File: config.mk
export PLATFORM = asap7
export DESIGN_NAME = chord_song_reader
export DESIGN_NICKNAME = d
export VERILOG_FILES = /design/src/rtl/chords_pkg.sv /design/src/rtl/chord_song_reader_song_rom.sv /design/src/rtl/chord_song_reader.sv
export SDC_FILE = /design/constraint.sdc
export NUM_CORES = 1
export LEC_CHECK = 0
export ABC_AREA = 1
export BUFFER_PORTS_ARGS = -buffer_cell BUFx2_ASAP7_75t_R
export CAP_MARGIN = 5
export CORE_MARGIN = 0.5
export CORE_UTILIZATION = 45
export CORNER = TC
export CTS_BUF_LIST = BUFx2_ASAP7_75t_R
export CTS_CLUSTER_DIAMETER = 25
export DETAILED_ROUTE_END_ITERATION = 8
export GPL_TIMING_DRIVEN = 0
export PLACE_DENSITY = 0.74
export SLEW_MARGIN = 10
export SYNTH_ARGS = -nofsm -noshare
export SYNTH_HDL_FRONTEND = slang
export SYNTH_HIERARCHICAL = 1
export SYNTH_MINIMUM_KEEP_SIZE = 0
export SYNTH_SLANG_ARGS = --single-unit
export TNS_END_PERCENT = 1
File: constraint.sdc
# times in ps, capacitances in fF
create_clock -name clk -period 362 [get_ports clk]
set_clock_uncertainty 20 [all_clocks]
set_input_delay 18.1 -clock clk [delete_from_list [all_inputs] [get_ports clk]]
set_output_delay 18.1 -clock clk [all_outputs]
set_load 1 [all_outputs]
File: src/rtl/chords_pkg.sv
// Shared definitions for the chord sequencing blocks: field widths, ROM word layout,
// END-marker test and the song reader state encoding.
package chords_pkg;

    localparam int NOTE_W   = 6;
    localparam int DUR_W    = 6;
    localparam int ROM_W    = 16;
    localparam int ADV_BIT  = 15;
    localparam int NOTE_LSB = 6;
    localparam int DUR_LSB  = 0;

    typedef enum logic [2:0] {
        ST_IDLE,
        ST_FETCH,
        ST_ROMWAIT,
        ST_ISSUE,
        ST_WAIT_READY,
        ST_DONE
    } reader_state_e;

    function automatic logic [NOTE_W-1:0] word_note(input logic [ROM_W-1:0] w);
        return w[NOTE_LSB +: NOTE_W];
    endfunction

    function automatic logic [DUR_W-1:0] word_dur(input logic [ROM_W-1:0] w);
        return w[DUR_LSB +: DUR_W];
    endfunction

    function automatic logic word_adv(input logic [ROM_W-1:0] w);
        return w[ADV_BIT];
    endfunction

    // The adv and reserved bits do not take part in the END test.
    function automatic logic is_end_word(input logic [ROM_W-1:0] w);
        return (word_note(w) == '0) && (word_dur(w) == '0);
    endfunction

endpackage

File: src/rtl/chord_song_reader_song_rom.sv
// Song ROM: synchronous read, data appears one cycle after the {song, idx} address.
// Reserved bits [14:12] carry arbitrary patterns in some songs; readers ignore them.
module song_rom
    import chords_pkg::*;
#(
    parameter int IDX_W  = 5,
    parameter int SONG_W = 2
) (
    input  logic                    clk,
    input  logic [SONG_W+IDX_W-1:0] addr_i,
    output logic [ROM_W-1:0]        data_o
);

    function automatic logic [ROM_W-1:0] make_word(input logic adv, input logic [2:0] rsv,
                                                   input logic [NOTE_W-1:0] n,
                                                   input logic [DUR_W-1:0] d);
        return {adv, rsv, n, d};
    endfunction

    function automatic logic [ROM_W-1:0] rom_word(input logic [SONG_W+IDX_W-1:0] a);
        int s;
        int i;
        logic [ROM_W-1:0] w;
        s = int'(a[SONG_W+IDX_W-1:IDX_W]);
        i = int'(a[IDX_W-1:0]);
        w = '0;
        case (s)
            0: if (i == 0) w = make_word(1'b1, 3'd0, 6'd10, 6'd4);
            1: begin
                case (i)
                    0:          w = make_word(1'b0, 3'd0, 6'd20, 6'd8);
                    1:          w = make_word(1'b0, 3'd0, 6'd24, 6'd8);
                    2:          w = make_word(1'b1, 3'd0, 6'd27, 6'd8);
                    3, 4, 5, 6: w = make_word(1'b0, 3'd0, 6'(27 + i), 6'd2);
                    default:    w = '0;
                endcase
            end
            2: w = make_word(1'b1, 3'b101, 6'(i + 1), 6'(i % 7 + 1));
            default: begin
                // Entry 5 is a rest (note 0, non-zero duration), which must not read as END.
                if (i < 20) begin
                    w = make_word(i % 4 == 3, 3'(i % 8),
                                  (i == 5) ? 6'd0 : 6'((i * 7 + 3) % 64), 6'(i % 5 + 1));
                end
            end
        endcase
        return w;
    endfunction

    always_ff @(posedge clk) begin
        data_o <= rom_word(addr_i);
    end

endmodule

File: src/rtl/chord_song_reader.sv
// Song reader: walks the song ROM and issues up to MAX_VOICES voices per chord to the
// chords block, waiting for player_ready between chords and flagging end of song.
module chord_song_reader
    import chords_pkg::*;
#(
    parameter int  NOTES_PER_SONG = 32,
    parameter int  NUM_SONGS      = 4,
    parameter int  MAX_VOICES     = 3,
    localparam int IDX_W          = $clog2(NOTES_PER_SONG),
    localparam int SONG_W         = $clog2(NUM_SONGS)
) (
    input  logic                clk,
    input  logic                reset,
    input  logic                play,
    input  logic [SONG_W-1:0]   song,
    input  logic                player_ready,
    output logic [NOTE_W-1:0]   note,
    output logic [DUR_W-1:0]    duration,
    output logic                new_note,
    output logic [1:0]          voice,
    output logic                song_done,
    output reader_state_e       dbg_state
);

    localparam logic [IDX_W-1:0] LAST_IDX   = IDX_W'(NOTES_PER_SONG - 1);
    localparam logic [1:0]       LAST_VOICE = 2'(MAX_VOICES - 1);

    reader_state_e     state_q;
    logic [IDX_W-1:0]  idx_q;
    logic [1:0]        vcnt_q;
    logic              pend_q;
    logic [SONG_W-1:0] song_q;
    logic [NOTE_W-1:0] note_q;
    logic [DUR_W-1:0]  dur_q;
    logic [1:0]        voice_q;
    logic              new_note_q;
    logic              song_done_q;

    logic [ROM_W-1:0]  rom_data;
    logic              song_chg;
    logic              ready_seen;
    logic              rom_end;
    logic              last_voice;
    logic              unused_rsv;

    song_rom #(
        .IDX_W  (IDX_W),
        .SONG_W (SONG_W)
    ) u_rom (
        .clk    (clk),
        .addr_i ({song, idx_q}),
        .data_o (rom_data)
    );

    assign song_chg   = (song != song_q);
    assign ready_seen = player_ready | pend_q;
    assign rom_end    = is_end_word(rom_data);
    assign last_voice = word_adv(rom_data) | (vcnt_q == LAST_VOICE) | (idx_q == LAST_IDX);
    assign unused_rsv = ^rom_data[14:12];

    // Handshake: new_note is a one-cycle valid with no backpressure; note/duration/voice
    // are valid only in that cycle. player_ready is a one-cycle pulse meaning "chord done"
    // and is honoured only in WAIT_READY (or remembered if it arrives while paused).
    // The ROM word is decoded on the ROMWAIT->ISSUE edge so the strobe coincides with ISSUE;
    // ISSUE then re-reads the same word (address unchanged) to pick the next state.
    always_ff @(posedge clk) begin
        if (reset) begin
            state_q     <= ST_IDLE;
            idx_q       <= '0;
            vcnt_q      <= '0;
            pend_q      <= 1'b0;
            song_q      <= song;
            note_q      <= '0;
            dur_q       <= '0;
            voice_q     <= '0;
            new_note_q  <= 1'b0;
            song_done_q <= 1'b0;
        end else begin
            song_q      <= song;
            new_note_q  <= 1'b0;
            song_done_q <= 1'b0;
            if (song_chg) begin
                idx_q   <= '0;
                vcnt_q  <= '0;
                pend_q  <= 1'b0;
                state_q <= play ? ST_FETCH : ST_IDLE;
            end else if (!play) begin
                if (player_ready) pend_q <= 1'b1;
            end else begin
                unique case (state_q)
                    ST_IDLE:    state_q <= ST_FETCH;
                    ST_FETCH:   state_q <= ST_ROMWAIT;
                    ST_ROMWAIT: begin
                        if (rom_end) begin
                            song_done_q <= 1'b1;
                        end else begin
                            note_q     <= word_note(rom_data);
                            dur_q      <= word_dur(rom_data);
                            voice_q    <= vcnt_q;
                            new_note_q <= 1'b1;
                        end
                        state_q <= ST_ISSUE;
                    end
                    ST_ISSUE: begin
                        if (rom_end) begin
                            state_q <= ST_DONE;
                        end else if (last_voice) begin
                            vcnt_q  <= '0;
                            state_q <= ST_WAIT_READY;
                        end else begin
                            vcnt_q  <= vcnt_q + 2'd1;
                            idx_q   <= idx_q + 1'b1;
                            state_q <= ST_FETCH;
                        end
                    end
                    ST_WAIT_READY: begin
                        if (ready_seen) begin
                            pend_q <= 1'b0;
                            if (idx_q == LAST_IDX) begin
                                song_done_q <= 1'b1;
                                state_q     <= ST_DONE;
                            end else begin
                                idx_q   <= idx_q + 1'b1;
                                state_q <= ST_FETCH;
                            end
                        end
                    end
                    ST_DONE:  state_q <= ST_DONE;
                    default:  state_q <= ST_IDLE;
                endcase
            end
        end
    end

    assign note      = note_q;
    assign duration  = dur_q;
    assign voice     = voice_q;
    assign new_note  = new_note_q;
    assign song_done = song_done_q;
    assign dbg_state = state_q;

endmodule

==> results.json, run 1 <==
{
  "cts.sinks": 40,
  "slowest_stage": "DFFHQNx1",
  "hpwl_um": 565,
  "nFillCells": 531,
  "p_int_uw": 163,
  "overflow": 0,
  "worstReg2RegEnd": "u_rom/data_o[10]",
  "cpPeakStageDelay_ps": 64,
  "cp_num_buf_inv": 5,
  "worstSetupStartpoint": "idx_q[2]",
  "worstPathArrival_ps": 363,
  "fin_crit_sh_pct": 95.3,
  "drt-wirelength-per-cell_um": 1.30,
  "endpoint_kind": "register",
  "core_area_um2": 99.8,
  "cts_made_buffers": 5,
  "area_delta_synth_final_pct": 13.3,
  "peakVddDrop_uv": 1640,
  "p_comb_share_pct": 15.8,
  "cp.required_ps": 380,
  "r2r_slack_ps": 17,
  "cts_tree": "built",
  "status": "completed",
  "min_period_ps": 345,
  "startpoint_type": "register",
  "drive_gt1_share_pct": 31.2,
  "dr_total_vias": 3025,
  "dr.first_iter.drc_count": 23,
  "critPathMaxFanout": 6,
  "crit_top_cell": "INVx1",
  "gp_congestion": 0.593,
  "vias_per_cell": 5.82,
  "synthCells": 393,
  "final_max_slew_viol_count": 0,
  "tightest_slew_ps": 104,
  "syn-cell-area_um2": 45.6,
  "path_clk_slew_ps": 39,
  "layout_common_cells": "74 x INVx1, 48 x AOI21x1, 48 x BUFx2",
  "power_frac_seq_pct": 58.1,
  "num_antenna_cells": 0,
  "gr-usage-all-layers_pct": 7.22,
  "design_area_um2": 51.7,
  "pwr_density_cell_nw_per_um2": 4420,
  "die_area_um2": 123,
  "place_inst": 490,
  "row_count": 37,
  "endpoint": "u_rom/data_o[10]",
  "numPortBuffers": 22,
  "synth_area_per_cell_um2": 0.116,
  "clkPwrFrac_pct": 26.1,
  "crit_chain": "INVx2 > BUFx12f > INVx4 > FAx1 > AO21x1 > INVx1 > AOI21x1 > INVx1 > NAND2x1 > XNOR2x1 > OAI21x1",
  "switching_power_uw": 65.1,
  "crit_family": "buffers and inverters",
  "drt.antenna.violating_nets": 0,
  "rsz0062_at_grt": "false",
  "hold_path.class": "in2reg",
  "clock_latency_ps": 53,
  "p_leak_nw": 50.9,
  "drt-pass1-iter-count": 3,
  "cts_root_buf": "BUFx2",
  "clockBufferDepth": 2,
  "die_h_um": 11.1,
  "switching_share_pct": 28.5,
  "start_util_pct": 45.7,
  "r2r-start": "idx_q[2]",
  "grt_max_degree": 13,
  "grt_pass1_wl_mm": 1.18,
  "r2r_cells": 11,
  "postPlaceCellArea_um2": 49.4,
  "die_width_um": 11.1,
  "drv_cap": 0,
  "yosys_warnings": 33,
  "max_freq_ghz": 2.90,
  "grt_pass1_vias": 2832,
  "drc_errors": 0,
  "final_common_cell": "INVx1",
  "drt-total-wl_um": 678,
  "post_layout_nonfiller_instances": 520,
  "relSlewSlack_pct": 67.6,
  "path_depth": 11,
  "h-tree-depth": 2,
  "hold_viol": 0,
  "num-nets-final": 452,
  "crit_type": "reg2reg",
  "hold_ws_ps": 1.74,
  "finalSetupViolations": 0,
  "num_io_pins": 25
}
metrics by stage:
step	setup slack, ps	util, %	total power [mW]	setup TNS [ps]
after floorplan	14.1	-	0.167	0
after global placement	-4.63	49.5	0.171	-8.80
after detailed placement	-6.04	49.5	0.172	-11.0
after CTS	4.17	51.4	0.230	0
after global routing	3.57	51.8	0.235	0
final	17.1	51.8	0.229	0
power by group through the flow:
stage                     logic, mW  registers [mW]  clock network, mW
after floorplan              0.0289           0.139                  0
after global placement       0.0327           0.139                  0
after detailed placement     0.0329           0.139                  0
after CTS                    0.0361           0.133             0.0615
after global routing         0.0380           0.133             0.0643
final                        0.0361           0.133             0.0596
per-layer routing:
| metal | global-route usage, % | wire length, µm | vias to the layer above |
|---|---|---|---|
| M7 | 0 | 0 | - |
| M6 | 0 | 0 | 0 |
| M5 | 1.50 | 9 | 0 |
| M4 | 1.68 | 45 | 13 |
| M3 | 14.9 | 342 | 99 |
| M2 | 16.8 | 279 | 1580 |
| M1 | - | - | 1333 |
cell type report:
type	count	area [µm²]	area share, %
inverter	91	4.48	8.66
clock buffer	5	0.365	0.705
sequential	40	11.7	22.6
tap	74	2.16	4.17
buffer	17	2.36	4.57
timing repair buffer	44	3.28	6.35
clock inverter	3	0.190	0.367
multi-input combinational	244	27.1	52.5
tie	2	0.0875	0.169
worst min-delay path by stage:
stage          depth (start not counted)           end    start  slack [ps]
4_1_cts                                4  dbg_state[1]    reset           1
3_3_place_gp                           1     song_q[1]  song[1]           9
5_1_grt                                4  dbg_state[1]    reset           1
6_report                               4  dbg_state[1]    reset           2
2_1_floorplan                          0     song_q[0]  song[0]         -13
3_5_place_dp                           1     song_q[1]  song[1]           9
state kept, by name (all words and copies together), names as in the netlist:
register,count
u_rom/data_o,11
duration,6
note,6
idx_q,5
dbg_state,3
song_q,2
vcnt_q,2
voice,2
new_note,1
pend_q,1
song_done,1
worst min-delay path, cell delays in order:
cell and delay [ps]:
BUFx2 13, BUFx3 15, BUFx2 33, AOI21x1 14
timing repair:
item                                    CTS  global route
setup buffers                             1             4
hold endpoints to repair                 19             0
endpoints found under the setup margin    2             5
resized for setup                         1             1
pin swaps                                 1             1
hold buffers                             17             0
(Power assumes the default switching activity.)
==> run 2, diff against run 1 <==
==> constraint.sdc (replaced) <==
# times in ps, capacitances in fF
create_clock -name clk -period 362 [get_ports clk]
set_clock_uncertainty 20 [all_clocks]
set_input_delay 36.2 -clock clk [delete_from_list [all_inputs] [get_ports clk]]
set_output_delay 36.2 -clock clk [all_outputs]
set_load 1 [all_outputs]
==> run 2 against run 1 <==
  * Combinational power is 4% lower
  * Clock power barely moved
  * Global-route usage decreased by 0.058 points
  * Count of clock-buffer cells in the layout unchanged
  * Final cell count down 1.3%
  * Sequential cell count unchanged
  * Power fell by 0.77%
  * Largest cell class unchanged
  * Critical path type unchanged
  * Register-to-register slack barely moved
  * Die area unchanged
==> results.json, run 2 (synthesized netlist as in run 1, its figures left out) <==
{
  "r2r-start": "idx_q[2]",
  "die_h_um": 11.1,
  "h-tree-depth": 2,
  "r2r_cells": 11,
  "gr-usage-all-layers_pct": 7.16,
  "cts_tree": "built",
  "row_count": 37,
  "max_freq_ghz": 2.89,
  "top_register": "u_rom/data_o",
  "finalSetupViolations": 0,
  "dr.first_iter.drc_count": 34,
  "grt_pass1_vias": 2810,
  "dr_total_vias": 2963,
  "p_leak_nw": 50.4,
  "drt-pass1-iter-count": 3,
  "postPlaceCellArea_um2": 49.4,
  "peakVddDrop_uv": 1540,
  "drt-wirelength-per-cell_um": 1.30,
  "hpwl_um": 565,
  "cts_root_buf": "BUFx2",
  "crit_type": "reg2reg",
  "endpoint_kind": "register",
  "grt_pass1_wl_mm": 1.18,
  "final_max_slew_viol_count": 0,
  "vias_per_cell": 5.78,
  "worstReg2RegEnd": "u_rom/data_o[10]",
  "num_io_pins": 25,
  "drc_errors": 0,
  "overflow": 0,
  "clockBufferDepth": 2,
  "endpoint": "u_rom/data_o[10]",
  "die_width_um": 11.1,
  "drt.antenna.violating_nets": 0,
  "hold_ws_ps": 3.27,
  "r2r_slack_ps": 16,
  "hold_path.class": "in2reg",
  "layout_common_cells": "74 x INVx1, 48 x AOI21x1, 41 x BUFx2",
  "startpoint_type": "register",
  "numPortBuffers": 22,
  "fin_util_pct": 51.3,
  "hold_viol": 0,
  "relSlewSlack_pct": 69.5,
  "cts_made_buffers": 5,
  "gp_congestion": 0.593,
  "cp.required_ps": 380,
  "status": "completed",
  "path_clk_slew_ps": 39,
  "largest_reg_flops": 11,
  "p_total_uw": 227,
  "critPathMaxFanout": 6,
  "start_util_pct": 45.7,
  "drt-total-wl_um": 668,
  "final_common_cell": "INVx1",
  "cts.sinks": 40,
  "worstPathArrival_ps": 364,
  "rsz0062_at_grt": "false",
  "num_antenna_cells": 0,
  "num-nets-final": 445,
  "tightest_slew_ps": 97.6,
  "clock_latency_ps": 54,
  "drive_gt1_share_pct": 30.1,
  "core_area_um2": 99.8,
  "post_layout_nonfiller_instances": 513,
  "design_area_um2": 51.2,
  "min_period_ps": 346,
  "die_area_um2": 123,
  "place_inst": 490,
  "pwr_density_cell_nw_per_um2": 4430,
  "area_delta_synth_final_pct": 12.2,
  "drv_cap": 0,
  "grt_max_degree": 13,
  "worstSetupStartpoint": "idx_q[2]",
  "fin_crit_sh_pct": 95.5
}
-- run 2: cell types whose count changed in the layout (fill, tap and decap cells not counted) --
cell   delta
BUFx2     -7
-- run 2: worst min path at each step --
stage | start | end | slack, ps | depth (start not counted)
final | song[0] | song_q[0] | 3 | 3
after CTS | song[0] | song_q[0] | 1 | 3
after global placement | song[1] | song_q[1] | 27 | 1
after detailed placement | song[1] | song_q[1] | 28 | 1
after floorplan | song[0] | song_q[0] | 6 | 0
after global routing | song[0] | song_q[0] | 2 | 3
-- run 2: report_power, final --
group          leakage, nW  total (mW)  switching (mW)  internal (mW)
logic                 41.0      0.0346          0.0208         0.0137
clock network        0.520      0.0594          0.0427         0.0168
registers             8.87       0.133        0.000971          0.132
-- run 2: cell type report --
class,count,area [µm²]
fill,528,48.6
clock buffer,5,0.365
timing repair buffer,37,2.77
clock inverter,3,0.190
tap,74,2.16
multi-input combinational,244,27.1
tie,2,0.0875
inverter,91,4.48
buffer,17,2.36
sequential,40,11.7
-- run 2: worst max-delay path: stages, from the launching register on --
cell and delay [ps]:
DFFHQNx1 64, INVx2 26, BUFx12f 25, INVx4 12
FAx1 52, AO21x1 29, INVx1 20, AOI21x1 17
INVx1 13, NAND2x1 12, XNOR2x1 23, OAI21x1 13
-- run 2: repair_timing --
item                       4_1_cts  5_1_grt
hold endpoints to repair        11        0
pin swaps                        1        1
setup endpoints to repair        2        5
setup buffers                    1        4
hold buffers                    10        0
gates resized for setup          1        1
-- run 2: metal layers --
metal | global-route usage (%) | vias to the layer above | wire (µm)
M6 | 0 | 0 | 0
M5 | 1.50 | 0 | 9
M1 | - | 1319 | -
M4 | 1.68 | 13 | 43
M2 | 16.7 | 1535 | 280
M7 | 0 | - | 0
M3 | 14.7 | 96 | 335
-- run 2: metrics by stage --
stage	setup TNS, ps	setup slack (ps)
detailed placement	-11.0	-6.04
floorplan	0	14.1
finish	0	16.3
CTS	0	4.17
global route	0	3.57
global placement	-8.80	-4.63
==> run 3, diff against run 2 <==
- PLACE_DENSITY: 0.74 -> 0.77
- clock period: 362 -> 280 ps (I/O delays scaled with it)
==> run 3 against run 2 <==
  * Sequential share of layout area is 0.65 points lower
  * The flow now finishes with violations (negative setup slack)
  * Core utilization is 1.6 points higher
  * Die area is the same
  * Largest cell class unchanged
  * Global-route usage rose by 0.21 points
  * Highest routed layer unchanged
  * Final area grew 3.0%
  * Power up 31%
  * Maximum frequency increased by 5.8%
  * Sequential power increased by 29%
  * Sequential cell count unchanged
  * Final cell count grew 2.3%
  * Combinational power grew 32%
==> results.json, run 3 (synthesized netlist as in run 1, its figures left out) <==
{
  "status": "finished with violations",
  "violations": "negative setup slack",
  "drt.antenna.violating_nets": 0,
  "drt-pass1-iter-count": 4,
  "worstPathArrival_ps": 346,
  "relSlewSlack_pct": 68.5,
  "hold_viol": 0,
  "grt_pass1_wl_mm": 1.22,
  "cp.required_ps": 299,
  "holdPathStages": 4,
  "design_area_um2": 52.8,
  "cts_root_buf": "BUFx2",
  "pre_cts_slack_ps": -71.3,
  "dr.first_iter.drc_count": 46,
  "overflow": 0,
  "start_util_pct": 45.7,
  "drt-total-wl_um": 698,
  "multi_input_area_um2": 27.4,
  "pwr_density_cell_nw_per_um2": 5630,
  "hold_path_startpoint": "song[1]",
  "drv_cap": 0,
  "die_width_um": 11.1,
  "die_h_um": 11.1,
  "layout_common_cells": "72 x INVx1, 48 x AOI21x1, 44 x BUFx2",
  "cts_tree": "built",
  "critPathMaxFanout": 4,
  "gr-usage-all-layers_pct": 7.37,
  "die_area_um2": 123,
  "drt-wirelength-per-cell_um": 1.33,
  "final_common_cell": "INVx1",
  "max_freq_ghz": 3.06,
  "peakVddDrop_uv": 2210,
  "cts.sinks": 40,
  "worstReg2RegEnd": "u_rom/data_o[10]",
  "p_total_uw": 297,
  "drc_errors": 0,
  "tightest_slew_ps": 101,
  "hold_path.class": "in2reg",
  "finalSetupTns_ps": -231,
  "crit_type": "reg2reg",
  "hpwl_um": 570,
  "top_register": "u_rom/data_o",
  "grt_max_degree": 13,
  "postPlaceCellArea_um2": 49.5,
  "nFillCells": 532,
  "cts_made_buffers": 5,
  "path_clk_slew_ps": 37,
  "seqCellArea_um2": 11.7,
  "core_area_um2": 99.8,
  "h-tree-depth": 2,
  "grt_pass1_vias": 2914,
  "p_leak_nw": 53.7,
  "r2r_cells": 11,
  "endpoint_kind": "register",
  "startpoint_type": "register",
  "dr_total_vias": 3091,
  "row_count": 37,
  "rsz0062_at_grt": "true",
  "largest_reg_flops": 11,
  "numPortBuffers": 22,
  "num_antenna_cells": 0,
  "num-nets-final": 457,
  "whs_endpoint": "song_q[1]",
  "clockBufferDepth": 2,
  "fin_crit_sh_pct": 117,
  "drive_gt1_share_pct": 33.5,
  "hold_ws_ps": 7.39,
  "fin_ws_ps": -46.8,
  "clock_latency_ps": 55,
  "final_max_slew_viol_count": 0,
  "r2r_slack_ps": -47,
  "min_period_ps": 327,
  "vias_per_cell": 5.89,
  "r2r-start": "idx_q[2]",
  "area_delta_synth_final_pct": 15.6,
  "finalSetupViolations": 8,
  "num_io_pins": 25,
  "gp_congestion": 0.606
}
## run 3: where the power goes
| group | switching, mW | internal (mW) | total [mW] |
|---|---|---|---|
| combinational | 0.0273 | 0.0184 | 0.0458 |
| clock | 0.0556 | 0.0241 | 0.0797 |
| sequential | 0.00126 | 0.170 | 0.172 |
## run 3: worst max-delay path by stage
stage | startpoint | endpoint | slack, ps | cells past startpoint
2_1_floorplan | idx_q[2] | u_rom/data_o[11] | -48 | 10
3_3_place_gp | idx_q[2] | u_rom/data_o[10] | -72 | 11
3_5_place_dp | idx_q[2] | u_rom/data_o[10] | -71 | 11
4_1_cts | idx_q[2] | u_rom/data_o[10] | -43 | 11
5_1_grt | idx_q[2] | u_rom/data_o[10] | -62 | 11
6_report | idx_q[2] | u_rom/data_o[10] | -47 | 11
## run 3: critical path, stage by stage (launching register included)
cell,delay [ps]
DFFHQNx1,63
INVx2,18
BUFx12f,22
INVx8,7
FAx1,53
AO21x1,34
INVx2,15
AOI21x1,15
INVx1,14
NAND2x1,12
XNOR2x1,23
OAI21x1,13
## run 3: layer usage
metal  vias to the layer above  GRT usage [%]  routed length [µm]  share of wire [%]
M3                          93           15.4                 369                 53
M6                           0              0                   0                  0
M7                           -              0                   0                  0
M1                        1342              -                   -                  -
M5                           0           1.87                  12                1.7
M2                        1641           16.8                 279                 40
M4                          15           1.41                  38                5.4
## run 3: final cells by class
type,instances,area share (%)
clock inverter,2,0.249
sequential,40,22.1
multi-input combinational,244,52.0
tie,2,0.166
tap,74,4.09
buffer,17,4.56
timing repair buffer,49,7.27
inverter,91,8.71
clock buffer,6,0.829
## run 3: stage by stage
step | util (%) | instances
detailed placement | 49.6 | 490
global route | 52.9 | 525
global placement | 49.6 | 490
finish | 52.9 | 525
floorplan | - | 394
CTS | 52.5 | 524
## run 3: repair_timing
| item | in CTS | in global routing |
|---|---|---|
| pin swaps | 4 | 7 |
| endpoints found under the hold margin | 15 | 0 |
| gates cloned | 0 | 0 |
| setup buffers | 13 | 1 |
| setup endpoints to repair | 10 | 16 |
| resized for setup | 8 | 5 |
| hold buffers | 13 | 0 |
